<file path="src/rtl/alu_step_sequencer.sv">
// Control sequencer for one 3-register ALU instruction (op Ra, Rb, Rc):
// fetch, decode, execute and writeback select/enable lines for the datapath.
module alu_step_sequencer #(
  parameter int NUM_REGS = 16,
  parameter int SEL_W    = 32,
  parameter int ZLO_IDX  = 19,
  parameter int PC_IDX   = 20,
  parameter int MDR_IDX  = 21,
  parameter int ALU_W    = 16,
  parameter int MEM_WAIT = 0
) (
  input  logic             clock,
  input  logic             clear,
  input  logic             start,
  input  logic             run,
  input  logic [31:0]      ir_word,
  output logic [SEL_W-1:0] Rin,
  output logic [SEL_W-1:0] Rout,
  output logic             IRin,
  output logic             MARin,
  output logic             RYin,
  output logic             MDRread,
  output logic [ALU_W-1:0] ALUControl,
  output logic             busy,
  output logic             done,
  output logic             illegal,
  output logic [2:0]       step
);

  typedef enum logic [2:0] {
    S_IDLE = 3'd0,
    S_T0   = 3'd1,
    S_T1   = 3'd2,
    S_T2   = 3'd3,
    S_T3   = 3'd4,
    S_T4   = 3'd5,
    S_T5   = 3'd6,
    S_DONE = 3'd7
  } state_t;

  typedef logic [SEL_W-1:0] sel_t;

  localparam logic [4:0] REG_LIMIT = 5'(NUM_REGS);
  localparam logic [4:0] OP_MAX    = 5'd9;

  state_t     state, state_next;
  logic [3:0] wait_cnt, wait_cnt_next;
  logic       illegal_next;
  logic [4:0] op_q;
  logic [3:0] ra_q, rc_q;

  logic [4:0] op_w;
  logic [3:0] ra_w, rb_w, rc_w;
  logic       ir_bad;
  logic       unused_ir_low;

  assign op_w = ir_word[31:27];
  assign ra_w = ir_word[26:23];
  assign rb_w = ir_word[22:19];
  assign rc_w = ir_word[18:15];
  assign unused_ir_low = ^ir_word[14:0];

  // Any register field beyond the implemented file traps like a bad opcode.
  assign ir_bad = (op_w > OP_MAX) || ({1'b0, ra_w} >= REG_LIMIT) ||
                  ({1'b0, rb_w} >= REG_LIMIT) || ({1'b0, rc_w} >= REG_LIMIT);

  function automatic sel_t sel(input int idx);
    return sel_t'(1) << idx;
  endfunction

  always_ff @(posedge clock or posedge clear) begin
    // NOTE: state registers use non-blocking assignments so every flop
    // samples the pre-edge values regardless of statement order.
    if (clear) begin
      state    <= S_IDLE;
      wait_cnt <= 4'd0;
      illegal  <= 1'b0;
      op_q     <= 5'd0;
      ra_q     <= 4'd0;
      rc_q     <= 4'd0;
    end else begin
      state    <= state_next;
      wait_cnt <= wait_cnt_next;
      illegal  <= illegal_next;
      if (state == S_T3) begin
        op_q <= op_w;
        ra_q <= ra_w;
        rc_q <= rc_w;
      end
    end
  end

  always_comb begin
    // NOTE: every variable gets a default before the case so no path
    // leaves it unassigned, which would infer a latch.
    state_next    = state;
    wait_cnt_next = wait_cnt;
    illegal_next  = illegal;
    unique case (state)
      S_IDLE: if (start) begin
        state_next   = S_T0;
        illegal_next = 1'b0;
      end
      S_T0: begin
        state_next    = S_T1;
        wait_cnt_next = 4'(MEM_WAIT);
      end
      S_T1: begin
        if (wait_cnt == 4'd0) state_next = S_T2;
        else                  wait_cnt_next = wait_cnt - 4'd1;
      end
      S_T2: state_next = S_T3;
      S_T3: begin
        if (ir_bad) begin
          state_next   = S_IDLE;
          illegal_next = 1'b1;
        end else begin
          state_next = S_T4;
        end
      end
      S_T4:   state_next = S_T5;
      S_T5:   state_next = S_DONE;
      S_DONE: state_next = run ? S_T0 : S_IDLE;
      default: state_next = S_IDLE;
    endcase
  end

  // Strobes decode the registered state, so clear drops them at once.
  always_comb begin
    Rin        = '0;
    Rout       = '0;
    IRin       = 1'b0;
    MARin      = 1'b0;
    RYin       = 1'b0;
    MDRread    = 1'b0;
    ALUControl = '0;
    unique case (state)
      S_T0: begin
        Rout  = sel(PC_IDX);
        MARin = 1'b1;
        Rin   = sel(ZLO_IDX);
      end
      S_T1: begin
        Rout    = sel(ZLO_IDX);
        Rin     = sel(PC_IDX) | sel(MDR_IDX);
        MDRread = 1'b1;
      end
      S_T2: begin
        Rout = sel(MDR_IDX);
        IRin = 1'b1;
      end
      S_T3: if (!ir_bad) begin
        Rout = sel(int'(rb_w));
        RYin = 1'b1;
      end
      S_T4: begin
        Rout       = sel(int'(rc_q));
        Rin        = sel(ZLO_IDX);
        ALUControl = ALU_W'(op_q + 5'd1);
      end
      S_T5: begin
        Rout = sel(ZLO_IDX);
        Rin  = sel(int'(ra_q));
      end
      default: ;
    endcase
  end

  assign busy = (state != S_IDLE);
  assign done = (state == S_DONE);
  assign step = state;

endmodule

</file>
<file path="config.mk">
export PLATFORM = asap7
export DESIGN_NAME = alu_step_sequencer
export DESIGN_NICKNAME = d
export VERILOG_FILES = /design/src/rtl/alu_step_sequencer.sv
export SDC_FILE = /design/constraint.sdc
export NUM_CORES = 1
export LEC_CHECK = 0
export BUFFER_PORTS_ARGS = -buffer_cell BUFx2_ASAP7_75t_R
export CORE_ASPECT_RATIO = 2
export CORE_MARGIN = 1
export CORE_UTILIZATION = 47
export CORNER = WC
export CTS_BUF_LIST = BUFx8_ASAP7_75t_R
export CTS_CLUSTER_DIAMETER = 15
export DETAILED_ROUTE_END_ITERATION = 16
export MAX_ROUTING_LAYER = M5
export PLACE_DENSITY = 0.84
export SYNTH_ARGS = -nofsm -noshare
export SYNTH_HDL_FRONTEND = slang
export SYNTH_SLANG_ARGS = --single-unit
export TNS_END_PERCENT = 50
</file>
<file path="constraint.sdc">
# times in ps, capacitances in fF
create_clock -name clock -period 580 [get_ports clock]
set_input_delay 145 -clock clock [delete_from_list [all_inputs] [get_ports clock]]
set_output_delay 145 -clock clock [all_outputs]
set_load 10 [all_outputs]
</file>
<file path="asap7_excerpts/config.mk">
# Some lines of asap7/config.mk
# A value set with ?= is a default, which the design's own settings replace.
export DONT_USE_CELLS          = *x1p*_ASAP7* *xp*_ASAP7*
export DONT_USE_CELLS          += SDF* ICG*
export IO_PLACER_H             ?= M4
export IO_PLACER_V             ?= M5
export PLACE_DENSITY ?= 0.60
export MIN_ROUTING_LAYER       ?= M2
export MIN_CLK_ROUTING_LAYER   ?= M4
export MAX_ROUTING_LAYER       ?= M7
</file>
<file path="asap7_excerpts/tech.lef">
# Some lines of asap7/lef/asap7_tech_1x_201209.lef
LAYER M1
  TYPE ROUTING ;
  DIRECTION VERTICAL ;
  PITCH 0.036 ;
  WIDTH 0.018 ;
END M1
LAYER M2
  TYPE ROUTING ;
  DIRECTION HORIZONTAL ;
  WIDTH 0.018 ;
  PITCH 0.045 0.036 ;
END M2
LAYER M3
  TYPE ROUTING ;
  DIRECTION VERTICAL ;
  PITCH 0.036 ;
  WIDTH 0.018 ;
END M3
LAYER M4
  TYPE ROUTING ;
  DIRECTION HORIZONTAL ;
  PITCH 0.048 ;
  WIDTH 0.024 ;
END M4
LAYER M5
  TYPE ROUTING ;
  DIRECTION VERTICAL ;
  PITCH 0.048 ;
  WIDTH 0.024 ;
END M5
LAYER M6
  TYPE ROUTING ;
  DIRECTION HORIZONTAL ;
  PITCH 0.064 ;
  WIDTH 0.032 ;
END M6
LAYER M7
  TYPE ROUTING ;
  DIRECTION VERTICAL ;
  PITCH 0.064 ;
  WIDTH 0.032 ;
  TYPE ROUTING ;
  DIRECTION VERTICAL ;
END M7
# Some lines of asap7/lef/asap7sc7p5t_28_R_1x_220121a.lef
SITE asap7sc7p5t
  CLASS CORE ;
  SIZE 0.054 BY 0.270 ;
END asap7sc7p5t
</file>
<file path="asap7_excerpts/setRC.tcl">
# Some lines of asap7/setRC.tcl
# kohm/um and fF/um, for estimates until the routed wires are extracted.
set_layer_rc -layer M2 -resistance 4.62311E-02 -capacitance 1.84542E-01
set_layer_rc -layer M3 -resistance 3.63251E-02 -capacitance 1.53955E-01
set_layer_rc -layer M4 -resistance 2.03083E-02 -capacitance 1.89434E-01
set_layer_rc -layer M5 -resistance 1.93005E-02 -capacitance 1.71593E-01
set_layer_rc -layer M6 -resistance 1.18619E-02 -capacitance 1.76146E-01
set_layer_rc -layer M7 -resistance 1.25311E-02 -capacitance 1.47030E-01
set_wire_rc -signal -resistance 3.23151E-02 -capacitance 1.73323E-01
set_wire_rc -clock -resistance 5.13971E-02 -capacitance 1.44549E-01
</file>
<file path="asap7_excerpts/cells.lib">
/* Excerpt of the cell library that the flow read, with its values unchanged. It holds, for a
   selection of cell families, the type with the most instances after synthesis of the first run. It
   also covers part of the worst setup path after synthesis of the first run. Delay tables are given
   for some arcs of that path. The other tables are samples, cut to their first index points. All
   files have the units and conditions of the first. Everything else is left out. */
/* asap7/lib/NLDM/asap7sc7p5t_AO_RVT_SS_nldm_211120.lib.gz */
library (asap7sc7p5t_AO_RVT_SS_nldm_211120) {
  delay_model : table_lookup;
  capacitive_load_unit (1,ff);
  leakage_power_unit : "1pW";
  time_unit : "1ps";
  voltage_unit : "1V";
  input_threshold_pct_fall : 50;
  input_threshold_pct_rise : 50;
  nom_temperature : 100;
  nom_voltage : 0.63;
  output_threshold_pct_fall : 50;
  output_threshold_pct_rise : 50;
  slew_lower_threshold_pct_fall : 10;
  slew_lower_threshold_pct_rise : 10;
  slew_upper_threshold_pct_fall : 90;
  slew_upper_threshold_pct_rise : 90;
  operating_conditions (PVT_0P63V_100C) {
    process : 1;
    temperature : 100;
    voltage : 0.63;
  }
  cell (AO21x1_ASAP7_75t_R) {
    area : 0.08748;
    leakage_power () {
      value : 1595.57;
    }
    pin (Y) {
      direction : output;
      function : "(A1 * A2) + (B)";
      max_capacitance : 46.08;
    }
    pin (A1) {
      direction : input;
      capacitance : 0.514506;
    }
    pin (A2) {
      direction : input;
      capacitance : 0.528252;
    }
    pin (B) {
      direction : input;
      capacitance : 0.529141;
    }
  }
}
/* asap7/lib/NLDM/asap7sc7p5t_INVBUF_RVT_SS_nldm_220122.lib.gz */
library (asap7sc7p5t_INVBUF_RVT_SS_nldm_211120) {
  lu_table_template (delay_template_7x7_x1) {
    variable_1 : input_net_transition;
    variable_2 : total_output_net_capacitance;
  }
  cell (BUFx2_ASAP7_75t_R) {
    area : 0.0729;
    leakage_power () {
      value : 1885.9;
    }
    pin (Y) {
      direction : output;
      function : "A";
      max_capacitance : 92.16;
    }
    pin (A) {
      direction : input;
      capacitance : 0.5065;
    }
  }
  cell (BUFx3_ASAP7_75t_R) {
    area : 0.08748;
    pin (Y) {
      direction : output;
      function : "A";
      max_capacitance : 92.16;
      timing () {
        related_pin : "A";
        timing_sense : positive_unate;
        timing_type : combinational;
        cell_fall (delay_template_7x7_x1) {
          index_1 ("5, 10, 20, 40, 80, 160, 320");
          index_2 ("1.44, 2.88, 5.76, 11.52, 23.04, 46.08, 92.16");
          values ( \
            "24.8193, 28.1881, 33.8516, 43.8214, 62.7618, 100.097, 174.548", \
            "26.432, 29.8185, 35.4588, 45.4512, 64.3912, 101.754, 176.216", \
            "30.0864, 33.4763, 39.1304, 49.1311, 68.0859, 105.434, 179.877", \
            "37.0392, 40.4033, 46.0787, 56.0753, 74.8951, 112.239, 186.67", \
            "47.6339, 51.3206, 57.2445, 67.4644, 86.3942, 123.388, 197.774", \
            "61.529, 65.5229, 72.0153, 82.5057, 101.724, 138.992, 212.794", \
            "79.2514, 83.8899, 91.0093, 102.165, 121.673, 158.937, 233.361" \
          );
        }
      }
    }
    pin (A) {
      direction : input;
      capacitance : 0.587707;
    }
  }
  cell (INVx4_ASAP7_75t_R) {
    area : 0.08748;
    pin (Y) {
      direction : output;
      function : "!A";
      max_capacitance : 184.32;
      timing () {
        related_pin : "A";
        timing_sense : negative_unate;
        timing_type : combinational;
        cell_rise (delay_template_7x7_x1) {
          index_1 ("5, 10, 20, 40, 80, 160, 320");
          index_2 ("2.88, 5.76, 11.52, 23.04, 46.08, 92.16, 184.32");
          values ( \
            "9.30112, 14.0842, 23.317, 41.8386, 78.8539, 152.86, 300.86", \
            "11.1185, 15.8046, 25.1258, 43.6477, 80.6309, 154.612, 302.613", \
            "14.5135, 19.4828, 28.7898, 47.4417, 84.4313, 158.437, 306.26", \
            "19.2144, 26.0585, 36.3191, 54.8211, 92.11, 166.13, 314.061", \
            "25.3503, 34.9555, 49.2317, 70.1159, 106.984, 180.638, 328.333", \
            "33.1468, 46.2314, 66.203, 95.5096, 137.691, 211.106, 358.591", \
            "42.8763, 61.0605, 88.4635, 128.598, 187.184, 272.361, 420.526" \
          );
        }
      }
    }
    pin (A) {
      direction : input;
      capacitance : 2.17094;
    }
  }
}
/* asap7/lib/NLDM/asap7sc7p5t_SEQ_RVT_SS_nldm_220123.lib */
library (asap7sc7p5t_SEQ_RVT_SS_nldm_220123) {
  power_lut_template (passive_power_template_7x1) {
    variable_1 : input_transition_time;
  }
  cell (DFFASRHQNx1_ASAP7_75t_R) {
    area : 0.37908;
    leakage_power () {
      value : 4004.39;
    }
    pin (QN) {
      direction : output;
      function : "IQN";
      max_capacitance : 46.08;
    }
    pin (CLK) {
      direction : input;
      capacitance : 0.433982;
      internal_power () {
        when : "(!D * !RESETN * !SETN * !QN)";
        rise_power (passive_power_template_7x1) {
          index_1 ("5, 10, 20");
          values ( \
            "0.212268, 0.210696, 0.208206" \
          );
        }
      }
    }
    pin (D) {
      direction : input;
      capacitance : 0.527811;
    }
    pin (RESETN) {
      direction : input;
      capacitance : 0.704025;
    }
    pin (SETN) {
      direction : input;
      capacitance : 1.02641;
    }
    ff (IQN,IQNN) {
      clear : "!SETN";
      clocked_on : "CLK";
      next_state : "!D";
      preset : "!RESETN";
    }
  }
}
/* asap7/lib/NLDM/asap7sc7p5t_SIMPLE_RVT_SS_nldm_211120.lib.gz */
library (asap7sc7p5t_SIMPLE_RVT_SS_nldm_211120) {
  lu_table_template (delay_template_7x7_x1) {
    variable_1 : input_net_transition;
    variable_2 : total_output_net_capacitance;
  }
  cell (NAND2x1_ASAP7_75t_R) {
    area : 0.08748;
    pin (Y) {
      direction : output;
      function : "(!A) + (!B)";
      max_capacitance : 46.08;
      timing () {
        related_pin : "B";
        timing_sense : negative_unate;
        timing_type : combinational;
        cell_fall (delay_template_7x7_x1) {
          index_1 ("5, 10, 20, 40, 80, 160, 320");
          index_2 ("0.72, 1.44, 2.88, 5.76, 11.52, 23.04, 46.08");
          values ( \
            "9.04854, 12.295, 18.7377, 31.3295, 56.5121, 106.926, 207.685", \
            "10.6959, 13.9157, 20.2713, 32.9274, 58.1465, 108.504, 209.284", \
            "13.6523, 17.3212, 23.6727, 36.3268, 61.5266, 111.892, 212.49", \
            "17.6222, 22.6604, 30.5918, 43.5317, 68.4885, 118.522, 219.377", \
            "22.5577, 29.4689, 40.4363, 56.6554, 82.4762, 132.469, 232.882", \
            "28.3729, 38.0318, 53.0942, 75.6394, 108.877, 159.779, 261.03", \
            "34.65, 47.8183, 68.7592, 99.8869, 144.873, 213.552, 318.866" \
          );
        }
      }
    }
    pin (A) {
      direction : input;
      capacitance : 0.924899;
    }
    pin (B) {
      direction : input;
      capacitance : 0.924444;
    }
  }
}
</file>
; Yosys cells after proc, flatten, opt, wreduce, memory -nomap -nowiden
; Index checks and enable logic that the tools add are counted.
[op_classes]
magnitude_cmp = 1
addsub = 2
shift = 3
mux = 19
n_eq_ne = 11
n_reduce_logical = 10
[op_table]
columns = cell, n
row1 = case mux 32 bit (5 select lines), 1
row2 = case mux 32 bit (3 select lines), 1
row3 = "left shift 1 x 4 -> 32 bit, first input constant", 3
row4 = 2-to-1 mux 32 bit, 1
row5 = case mux 3 bit (8 select lines), 1
row6 = "== test 3 bit, second input constant", 4
row7 = 2-to-1 mux 3 bit, 3
row8 = 2-to-1 mux 1 bit, 8
row9 = "inequality test 2 bit, second input constant", 4
row10 = case mux 4 bit (2 select lines), 1
row11 = "adder 5 x 1 -> 6 bit, second input constant", 1
row12 = "== test 3 x 2 -> 1 bit, second input constant", 2
row13 = 2-to-1 mux 6 bit, 1
row14 = "> comparator 5 x 4 -> 1 bit, second input constant", 1
row15 = logical NOT 4 bit, 1
row16 = 2-to-1 mux 4 bit, 1
row17 = AND reduction 2 bit, 2
row18 = nonzero test 2 bit, 2
row19 = OR reduction 2 bit, 2
row20 = "subtractor 4 x 1 -> 4 bit, second input constant", 1
row21 = "== test 3 x 1 -> 1 bit, second input constant", 1
row22 = logical NOT 3 bit, 1
row23 = AND reduction 3 bit, 1
row24 = nonzero test 3 bit, 1
row25 = case mux 1 bit (2 select lines), 1
[totals]
elab_cells = 52
reg_bits = 21

; Longest topological paths before layout
; Gate-level depths: netlist of the first run.
[depth]
ltp_word = 3
mapped_depth = 7

; Worst setup path after synthesis of the first run
; No wires, ideal clock.
[synth_path]
kind = register to output
startpoint = reg state[1] (netlist: step[1])
endpoint = out Rin[0]
stages_incl_launch_ff = 7
n_path_buf = 1
setup_slack_ps = 6.1
arrival_time_ps = 428.9
path_cell_list = DFFASRHQNx1 -> BUFx3 -> INVx4 -> NAND2x1 -> INVx2 -> AND4x1 -> AND3x1
[synth_between]
elab_chain_cells = 3
elab_cells_between_ends = 6
[synth_lines]
columns = element, line_no
row1 = from (decl), 46  ; state_t state, state_next;
row2 = from (signal assigned), 82  ; state <= state_next;
row3 = == test 3 bit / == test 3 x 1 -> 1 bit (equally long branches), 137  ; unique case (state)
row4 = OR reduction 2 bit (no source line), --
row5 = case mux 32 bit (3 select lines) *, 137
row6 = to (decl), 17  ; output logic [SEL_W-1:0] Rin,
; Mark *: on every way between the ends. The rest lies on a longest branch, timed or not.

; Worst setup path after layout of the first run
[layout_path]
startpoint = reg rc_q[3]
endpoint = out Rout[9]
[layout_between]
elab_chain_cells = 2
[layout_lines]
columns = element, line_no
row1 = from (decl), 50  ; logic [3:0] ra_q, rc_q;
row2 = from (signal assigned), 88  ; rc_q <= rc_w;
row3 = left shift 1 x 4 -> 32 bit, 68  ; return sel_t'(1) << idx;
row4 = case mux 32 bit (5 select lines), 137
row5 = to (decl), 18  ; output logic [SEL_W-1:0] Rout,
; Every way passes these cells.

; Cells and area after synthesis of the first run, for the excerpt's cell types
[synth_cells_by_type]
columns = lib_cell, n, area_um2
row1 = BUFx2, 47, 3.426
row2 = AO21x1, 26, 2.274
row3 = DFFASRHQNx1, 21, 7.961
row4 = NAND2x1, 16, 1.400
row5 = BUFx3, 9, 0.787
row6 = INVx4, 2, 0.175
row7 = other types (23), 125, 11.270
row8 = all cells, 246, 27.294

; Worst setup path after synthesis of the first run, arc by arc
; No wires, ideal clock.
[synth_launch]
kind = register to output
launch_clk_at_ps = 0.0
[synth_arcs]
columns = lib_cell, pins, edges, input_transition_ps, fanout, load_cap_fF, cell_delay_ps
row1 = DFFASRHQNx1, CLK->QN, rise->fall, 0.0, 2, 1.50, 88.5
row2 = BUFx3, A->Y, fall->fall, 45.5, 10, 7.51, 50.7
row3 = INVx4, A->Y, fall->rise, 32.5, 5, 12.46, 35.0
row4 = NAND2x1, B->Y, rise->fall, 50.2, 4, 2.68, 31.9
row5 = INVx2, A->Y, fall->rise, 37.5, 3, 11.01, 52.0
row6 = AND4x1, D->Y, rise->rise, 82.2, 4, 2.04, 66.8
row7 = AND3x1, C->Y, rise->rise, 42.8, 1, 10.00, 104.1
[synth_path_end]
arrival_time_ps = 428.9
t_required_ps = 435.0
setup_slack_ps = 6.1

==> flow_summary.yaml, run 1 <==
critical_path:
  arrival_ps: 426
  worst_path_max_delay_cell: "DFFASRHQNx1"
  startpoint: "rc_q[3]$_DFFE_PP0P_"
  endpoint_kind: "primary output"
  slowest_delay_ps: 119
  required_ps: 435
  crit_buf_inv: 2
  path_cells: "INVx1 -> AND4x1 -> AND4x1 -> AO21x1 -> BUFx2"
  cpMostUsedCell: "AND4x1"
  start_kind: "flop"
  path_class: "flop to primary output"
  rrSetupSlack_ps: 153
  critPathTopFamily: "simple AND/OR/NAND/NOR gates"
  critPathMaxFanout: 7
  timing.rr.start: "step[0]$_DFFE_PP0P_"
  r2r-end: "op_q[0]$_DFFE_PP0P_"
  ff2ff_path_depth: 4
cts:
  cts_root_buffer: "BUFx8"
  cts.clk_slew.worst_paths_ps: 23
  numCtsBuffers: 3
  ctsLongestPathBuffers: 2
  clock_latency_ps: 64
  cts_tree: "built"
  cts.sinks: 21
  ctsHtreeMaxLevel: 1
floorplan:
  die_w_um: 7.39
  initial_utilization_pct: 48.5
  num_io_pins: 126
  core_area_um2: 56.3
  row_count: 39
  die_h_um: 12.8
  die-area_um2: 94.4
timing:
  fin_crit_sh_pct: 98.5
  skew_ps: 2.56
  hold_violations: 0
  rsz0062_at_grt: "no"
  fin_crit_ps: 571
  maxSlewHeadroom_pct: 34.8
  max_clock_freq_mhz: 1750
  slew_violations: 0
  setup_viol: 0
  fin_setup_tns_ps: 0
  worst_pin_slew_ps: 209
  postLayoutSetupSlackWorst_ps: 8.91
routing:
  wirelength_um: 609
  vias: 2265
  drtPass1Iterations: 4
  routedWlPerCell_um: 1.49
  drcViolationCount: 0
  antenna_left: 0
  viasPerCell: 5.52
  drt_iter0_drc: 41
global_routing:
  grt-ovfl-total: 0
  track_usage_pct: 10.3
  grt_pass1_wl_um: 961
  grt_max_degree: 18
  m3_usage_pct: 16.8
  busiest_layer: "M3"
  grtUsagem2_pct: 14.1
  first_global_vias: 2284
  grt.m4_usage_pct: 2.54
placed_design:
  io_buffers: 74
  gp_congestion: 0.582
  dp_hpwl_um: 536
  pre_cts_ws_ps: 13.7
cells_and_area:
  area_growth_pct: 27.2
  final_layout_size_suffix_gt1_share_pct: 39.8
  nets: 369
  num_antenna_cells: 0
  fill_cells: 323
synthesis:
  ys_ff_latch: 21
  ys_seq_area_share_pct: 29.2
  synth_area_um2: 27.3
  synthTopCellsByArea: "DFFASRHQNx1 29%, BUFx2 13%, AO21x1 8.3%"
  synthCells: 246
  ys_warn_count: 1
  synth.distinct_cells: 29
  synth_top_area_share_pct: 29.2
  avgSynthCellArea_um2: 0.111
  synth_top_cell_by_area: "DFFASRHQNx1"
pwr:
  vdd_ir_drop_max_v: 0.00391
  switching_share_pct: 54.8
  powerDensity_nw_per_um2: 8620
  p_sw_uw: 164
  combPwrFrac_pct: 68.1
  p_leak_nw: 416
  intPower_uw: 135
  p_seq_share_pct: 23.7
  p_clk_share_pct: 8.2
outcome:
  status: "completed"
min_path:
  worstHoldPathCells: 1
  holdPathEnd: "op_q[4]$_DFFE_PP0P_"
  hp-start: "op_q[4]$_DFFE_PP0P_"
  holdCritPathClass: "flop to flop"
job:
  drv_cap: 0
layout make-up:
class | instances | area (um2) | area share [%]
Inverter | 24 | 1.18 | 3.40
Clock inverter | 1 | 0.0437 | 0.126
Multi-Input combinational cell | 141 | 13.7 | 39.4
Timing Repair Buffer | 85 | 6.58 | 18.9
Sequential cell | 21 | 7.96 | 22.9
Tap cell | 78 | 2.27 | 6.55
Tie cell | 57 | 2.49 | 7.18
Clock buffer | 3 | 0.525 | 1.51
what timing repair did:
| action | 4_1_cts | 5_1_grt |
|---|---|---|
| setup endpoints to repair | 27 | 28 |
| hold buffers | 0 | 0 |
| pin swaps | 0 | 0 |
| setup buffers | 2 | 0 |
| gates resized for setup | 8 | 15 |
cell usage after synthesis:
master	n
BUFx2	47
AO21x1	26
DFFASRHQNx1	21
INVx1	20
NOR2x1	17
NAND2x1	16
OA21x2	15
AND3x1	14
AND2x2	10
BUFx3	9
AND4x1	7
AO32x1	7
OR3x1	5
AND3x2	4
OAI21x1	4
OR2x2	4
AND5x1	3
OR4x1	3
BUFx6f	2
INVx2	2
INVx4	2
AND2x4	1
AOI211x1	1
AOI22x1	1
OAI22x1	1
TIEHIx1	1
TIELOx1	1
XNOR2x2	1
XOR2x2	1
per-layer routing:
layer | vias to the layer above | wire [um]
M2 | 1141 | 177
M5 | 0 | 54
M7 | - | 0
M3 | 179 | 307
M1 | 892 | -
M6 | 0 | 0
M4 | 53 | 70
state kept, by name, summed over array words and instances (netlist names):
register	cells
illegal	1
op_q	5
ra_q	4
rc_q	4
step	3
wait_cnt	4
through the flow:
step	hold slack (ps)	instances	instance area [um2]	power, mW	util, %
floorplan	80.6	301	29.7	0.251	-
global route	91.4	410	34.7	0.310	61.7
detailed placement	85.5	404	33.5	0.271	59.5
finish	85.1	410	34.7	0.299	61.7
global placement	84.5	404	33.5	0.269	59.5
CTS	85.5	410	34.4	0.298	61.0
power groups by stage:
stage | clock (mW) | sequential [mW] | combinational (mW)
6_report | 0.0244 | 0.0710 | 0.204
5_1_grt | 0.0256 | 0.0722 | 0.212
4_1_cts | 0.0245 | 0.0707 | 0.203
3_5_place_dp | 0 | 0.0723 | 0.199
3_3_place_gp | 0 | 0.0716 | 0.197
2_1_floorplan | 0 | 0.0667 | 0.184
worst max path at each step:
stage	endpoint	cells after the start	slack, ps
after global placement	Rout[2]	6	14
after floorplan	Rin[0]	6	6
final	Rout[9]	5	9
after CTS	Rout[5]	5	0.4
after detailed placement	Rout[2]	6	14
after global routing	MDRread	5	0.5
cells in the final DEF (no fill, tap or decap), types with 3 or more instances in the layout:
cell	netlist	final
TIELOx1	1	36
OA21x2	15	15
AND5x1	3	3
AO32x1	7	7
OR2x2	4	4
OAI21x1	4	4
OR4x1	3	3
BUFx2	47	71
BUFx8	0	3
INVx1	20	20
INVx2	2	3
TIEHIx1	1	21
AO21x1	26	26
BUFx6f	2	3
NOR2x1	17	17
DFFASRHQNx1	21	21
AND4x1	7	6
NAND2x1	16	15
BUFx3	9	11
AND3x2	4	5
OR3x1	5	5
AND3x1	14	13
AND2x2	10	10
kinds of logic (layout without fill, tap and decap cells):
family | after synthesis | in the layout | synth area share, %
xor gates and xnor gates | 2 | 2 | 1.18
other | 2 | 57 | 0.321
AOI/OAI and AO/OA | 55 | 55 | 20.4
and+or+nand+nor | 84 | 84 | 28.2
DFF | 21 | 21 | 29.2
buffers and inverters | 82 | 113 | 20.8
Power figures use the tool's default switching activity.
==> run 2, diff against run 1 <==
- SETUP_SLACK_MARGIN: default -> 15.0
==> flow_summary.yaml, run 2 (synthesis gave the netlist of run 1 again) <==
timing:
  setup_viol: 0
  fin_crit_sh_pct: 98.6
  fin_setup_tns_ps: 0
  whs_ps: 86.0
  postLayoutSetupSlackWorst_ps: 8.40
  slew_violations: 0
  hold_violations: 0
  worst_pin_slew_ps: 211
  max_clock_freq_mhz: 1750
  rsz0062_at_grt: "yes"
  fin_crit_ps: 572
  maxSlewHeadroom_pct: 34.0
  skew_ps: 3.02
routing:
  routedWlPerCell_um: 1.52
  viasPerCell: 5.59
  antenna_left: 0
  drt-m2-wl_um: 185
  drcViolationCount: 0
  wirelength_um: 631
  vias: 2318
  m4WireLength_um: 65
  drt_iter0_drc: 44
  drtPass1Iterations: 4
  wl_m3_um: 327
cells_and_area:
  final_common_cell: "BUFx2"
  final_cell_mix: "56 x BUFx2, 36 x TIELOx1, 26 x AO21x1, 24 x BUFx3"
  nets: 374
  top_register: "op_q"
  num_antenna_cells: 0
  final_util_pct: 63.3
  finalNonFillerCells: 415
  final_layout_size_suffix_gt1_share_pct: 40.9
  largest_reg_flops: 5
  design_area_um2: 35.6
  area_growth_pct: 30.5
cts:
  ctsHtreeMaxLevel: 1
  clock_latency_ps: 64
  cts_tree: "built"
  ctsLongestPathBuffers: 2
  numCtsBuffers: 3
  cts_root_buffer: "BUFx8"
  cts.sinks: 21
  cts.clk_slew.worst_paths_ps: 23
global_routing:
  first_global_vias: 2296
  grt.m4_usage_pct: 2.63
  m3_usage_pct: 17.4
  grt-ovfl-total: 0
  grt_pass1_wl_um: 982
  busiest_layer: "M3"
  track_usage_pct: 10.5
  grt_max_degree: 18
  grtUsagem2_pct: 14.2
placed_design:
  place_area_um2: 33.5
  dp_cells: 404
  io_buffers: 74
  gp_congestion: 0.582
  pre_cts_ws_ps: 13.7
  dp_hpwl_um: 536
critical_path:
  endpoint_kind: "primary output"
  path_class: "flop to primary output"
  critPathMaxFanout: 6
  required_ps: 435
  start_kind: "flop"
  arrival_ps: 427
  rrSetupSlack_ps: 143
floorplan:
  die_h_um: 12.8
  num_io_pins: 126
  die-area_um2: 94.4
  die_w_um: 7.39
  row_count: 39
  initial_utilization_pct: 48.5
  core_area_um2: 56.3
pwr:
  total_power_uw: 308
  vdd_ir_drop_max_v: 0.00400
  powerDensity_nw_per_um2: 8640
  p_leak_nw: 452
job:
  drv_cap: 0
outcome:
  status: "completed"
min_path:
  holdCritPathClass: "flop to flop"
## run 2: cell count changes in the layout (fill, tap and decap cells not counted), sizes merged
| cell | before | now |
|---|---|---|
| BUF | 88 | 93 |
## run 2: per-layer routing
| metal | vias to the layer above | share of wire (%) |
|---|---|---|
| M1 | 902 | - |
| M2 | 1188 | 29 |
| M3 | 175 | 52 |
| M4 | 53 | 10 |
| M5 | 0 | 8.2 |
| M6 | 0 | 0 |
| M7 | - | 0 |
## run 2: cell type report
cell class	count	area [um2]
tie cells	57	2.49
flip-flops and latches	21	7.96
clock buffers	3	0.525
multi-input cells	141	13.7
fillers	324	20.7
well taps	78	2.27
clock inverters	1	0.0437
repair buffers	90	7.46
inverters	24	1.18
## run 2: critical path: stages (launching register included)
cell         delay (ps)
DFFASRHQNx1          99
BUFx3                37
AND2x4               26
AND3x2               56
AND3x2               54
AO32x1               40
BUFx3                48
## run 2: final timing paths
| kind | from | endpoint | cells after the start |
|---|---|---|---|
| worst max-delay path | step[1]$_DFFE_PP0P_ | Rout[11] | 6 |
| worst min-delay path | op_q[4]$_DFFE_PP0P_ | op_q[4]$_DFFE_PP0P_ | 1 |
| worst max register to register | step[1]$_DFFE_PP0P_ | op_q[0]$_DFFE_PP0P_ | 5 |
| worst min register to register | op_q[4]$_DFFE_PP0P_ | op_q[4]$_DFFE_PP0P_ | 1 |
| max in group asynchronous | clear | step[2]$_DFFE_PP0P_ | 3 |
| min in group asynchronous | clear | op_q[0]$_DFFE_PP0P_ | 2 |
## run 2: what timing repair did
action / CTS / global route
gates resized for setup: 28 / 23
pin swaps: 0 / 1
setup endpoints to repair: 38 / 37
setup buffers: 3 / 4
hold buffers: 0 / 0
## run 2: power by group
group	switching (mW)	total (mW)	internal (mW)
logic	0.139	0.213	0.0738
clock network	0.0106	0.0247	0.0140
registers	0.0177	0.0703	0.0525
==> run 3, diff against run 2 <==
- CORE_ASPECT_RATIO: 2 -> 1.1
==> flow_summary.yaml, run 3 (synthesis gave the netlist of run 1 again) <==
pwr:
  p_leak_nw: 454
  powerDensity_nw_per_um2: 8680
  vdd_ir_drop_max_v: 0.00202
cts:
  clock_latency_ps: 64
  ctsHtreeMaxLevel: 1
  cts_tree: "built"
  cts_root_buffer: "BUFx8"
  ctsLongestPathBuffers: 2
  cts.clk_slew.worst_paths_ps: 23
  cts.sinks: 21
  numCtsBuffers: 3
  hold_buffers: 0
floorplan:
  num_io_pins: 126
  die_h_um: 9.99
  die_w_um: 9.27
  initial_utilization_pct: 48.2
  core_area_um2: 56.7
  row_count: 29
  die-area_um2: 92.6
cells_and_area:
  final_cell_mix: "52 x BUFx2, 36 x TIELOx1, 29 x BUFx3, 26 x AO21x1"
  final_common_cell: "BUFx2"
  final_layout_size_suffix_gt1_share_pct: 40.7
  num_antenna_cells: 0
  design_area_um2: 35.0
  area_growth_pct: 28.1
  largest_reg_flops: 5
  nets: 371
  top_register: "op_q"
critical_path:
  ff2ff_path_depth: 4
  r2r-end: "ra_q[1]$_DFFE_PP0P_"
  critPathMaxFanout: 5
  path_class: "flop to primary output"
  timing.rr.start: "step[0]$_DFFE_PP0P_"
  start_kind: "flop"
  endpoint_kind: "primary output"
  endpoint: "Rout[6]"
  required_ps: 435
  rrSetupSlack_ps: 145
  startpoint: "step[0]$_DFFE_PP0P_"
  arrival_ps: 420
placed_design:
  gp_congestion: 0.676
  io_buffers: 74
  dp_hpwl_um: 514
  place_area_um2: 32.9
  pre_cts_ws_ps: 13.5
min_path:
  holdCritPathClass: "flop to flop"
  worstHoldPathCells: 1
job:
  drv_cap: 0
timing:
  max_clock_freq_mhz: 1770
  worst_pin_slew_ps: 211
  setup_viol: 0
  slew_violations: 0
  fin_setup_tns_ps: 0
  postLayoutSetupSlackWorst_ps: 15.2
  maxSlewHeadroom_pct: 34.0
  fin_crit_ps: 565
  rsz0062_at_grt: "yes"
  skew_ps: 2.71
  hold_violations: 0
  fin_crit_sh_pct: 97.4
routing:
  routedWlPerCell_um: 1.59
  viasPerCell: 5.94
  drtPass1Iterations: 4
  wirelength_um: 623
  antenna_left: 0
  drt_iter0_drc: 68
  vias: 2329
  drcViolationCount: 0
global_routing:
  grt_max_degree: 22
  grt-ovfl-total: 0
  first_global_vias: 2150
  track_usage_pct: 10.4
  grt_pass1_wl_um: 973
outcome:
  status: "completed"
run 3: cell types whose count changed in the layout (fill, tap and decap cells not counted):
cell	change
AND3x2	-2
AND3x4	+2
AND4x1	-1
AND4x2	+1
BUFx2	-4
BUFx3	+5
BUFx4f	-5
BUFx6f	+1
run 3: area by class of cell:
class	instances	area [um2]
fillers	324	21.7
repair buffers	87	7.17
multi-input cells	141	13.9
clock buffers	3	0.525
flip-flops and latches	21	7.96
clock inverters	1	0.0437
tie cells	57	2.49
well taps	58	1.69
inverters	24	1.18
run 3: worst max-delay path: stages (launching register included):
cell and delay, ps:
DFFASRHQNx1 115, AND2x4 41, AND3x2 53, AND3x2 55, AO21x1 31, BUFx2 57
run 3: metal layers:
layer / wire [um] / track usage (%) / vias to the layer above
M7: 0 / - / -
M6: 0 / - / 0
M5: 45 / 3.75 / 0
M4: 81 / 3.91 / 60
M3: 284 / 15.2 / 207
M2: 212 / 16.5 / 1166
M1: - / - / 896
run 3: power by group:
part	leakage (nW)	switching (mW)	total [mW]	internal, mW
combinational	393	0.136	0.207	0.0710
sequential	51.1	0.0196	0.0721	0.0525
clock	10.3	0.0103	0.0244	0.0140
run 3: what timing repair did:
action	CTS	global route
resized for setup	32	20
setup buffers	3	1
pin swaps	0	1
setup endpoints to repair	38	40
run 3: through the flow:
stage	hold slack [ps]	power (mW)	util [%]	std cells
finish	85.0	0.304	61.7	392
global route	86.6	0.313	61.7	392
CTS	85.4	0.300	60.6	391
detailed placement	85.5	0.271	58.1	384
global placement	83.8	0.269	58.1	384
floorplan	80.6	0.251	-	301
run 3: worst min path at each step:
stage	start	end	slack, ps
5_1_grt	op_q[4]$_DFFE_PP0P_	op_q[4]$_DFFE_PP0P_	87
2_1_floorplan	op_q[4]$_DFFE_PP0P_	op_q[4]$_DFFE_PP0P_	81
4_1_cts	op_q[4]$_DFFE_PP0P_	op_q[4]$_DFFE_PP0P_	85
6_report	op_q[4]$_DFFE_PP0P_	op_q[4]$_DFFE_PP0P_	85
3_3_place_gp	op_q[4]$_DFFE_PP0P_	op_q[4]$_DFFE_PP0P_	84
3_5_place_dp	op_q[4]$_DFFE_PP0P_	op_q[4]$_DFFE_PP0P_	85
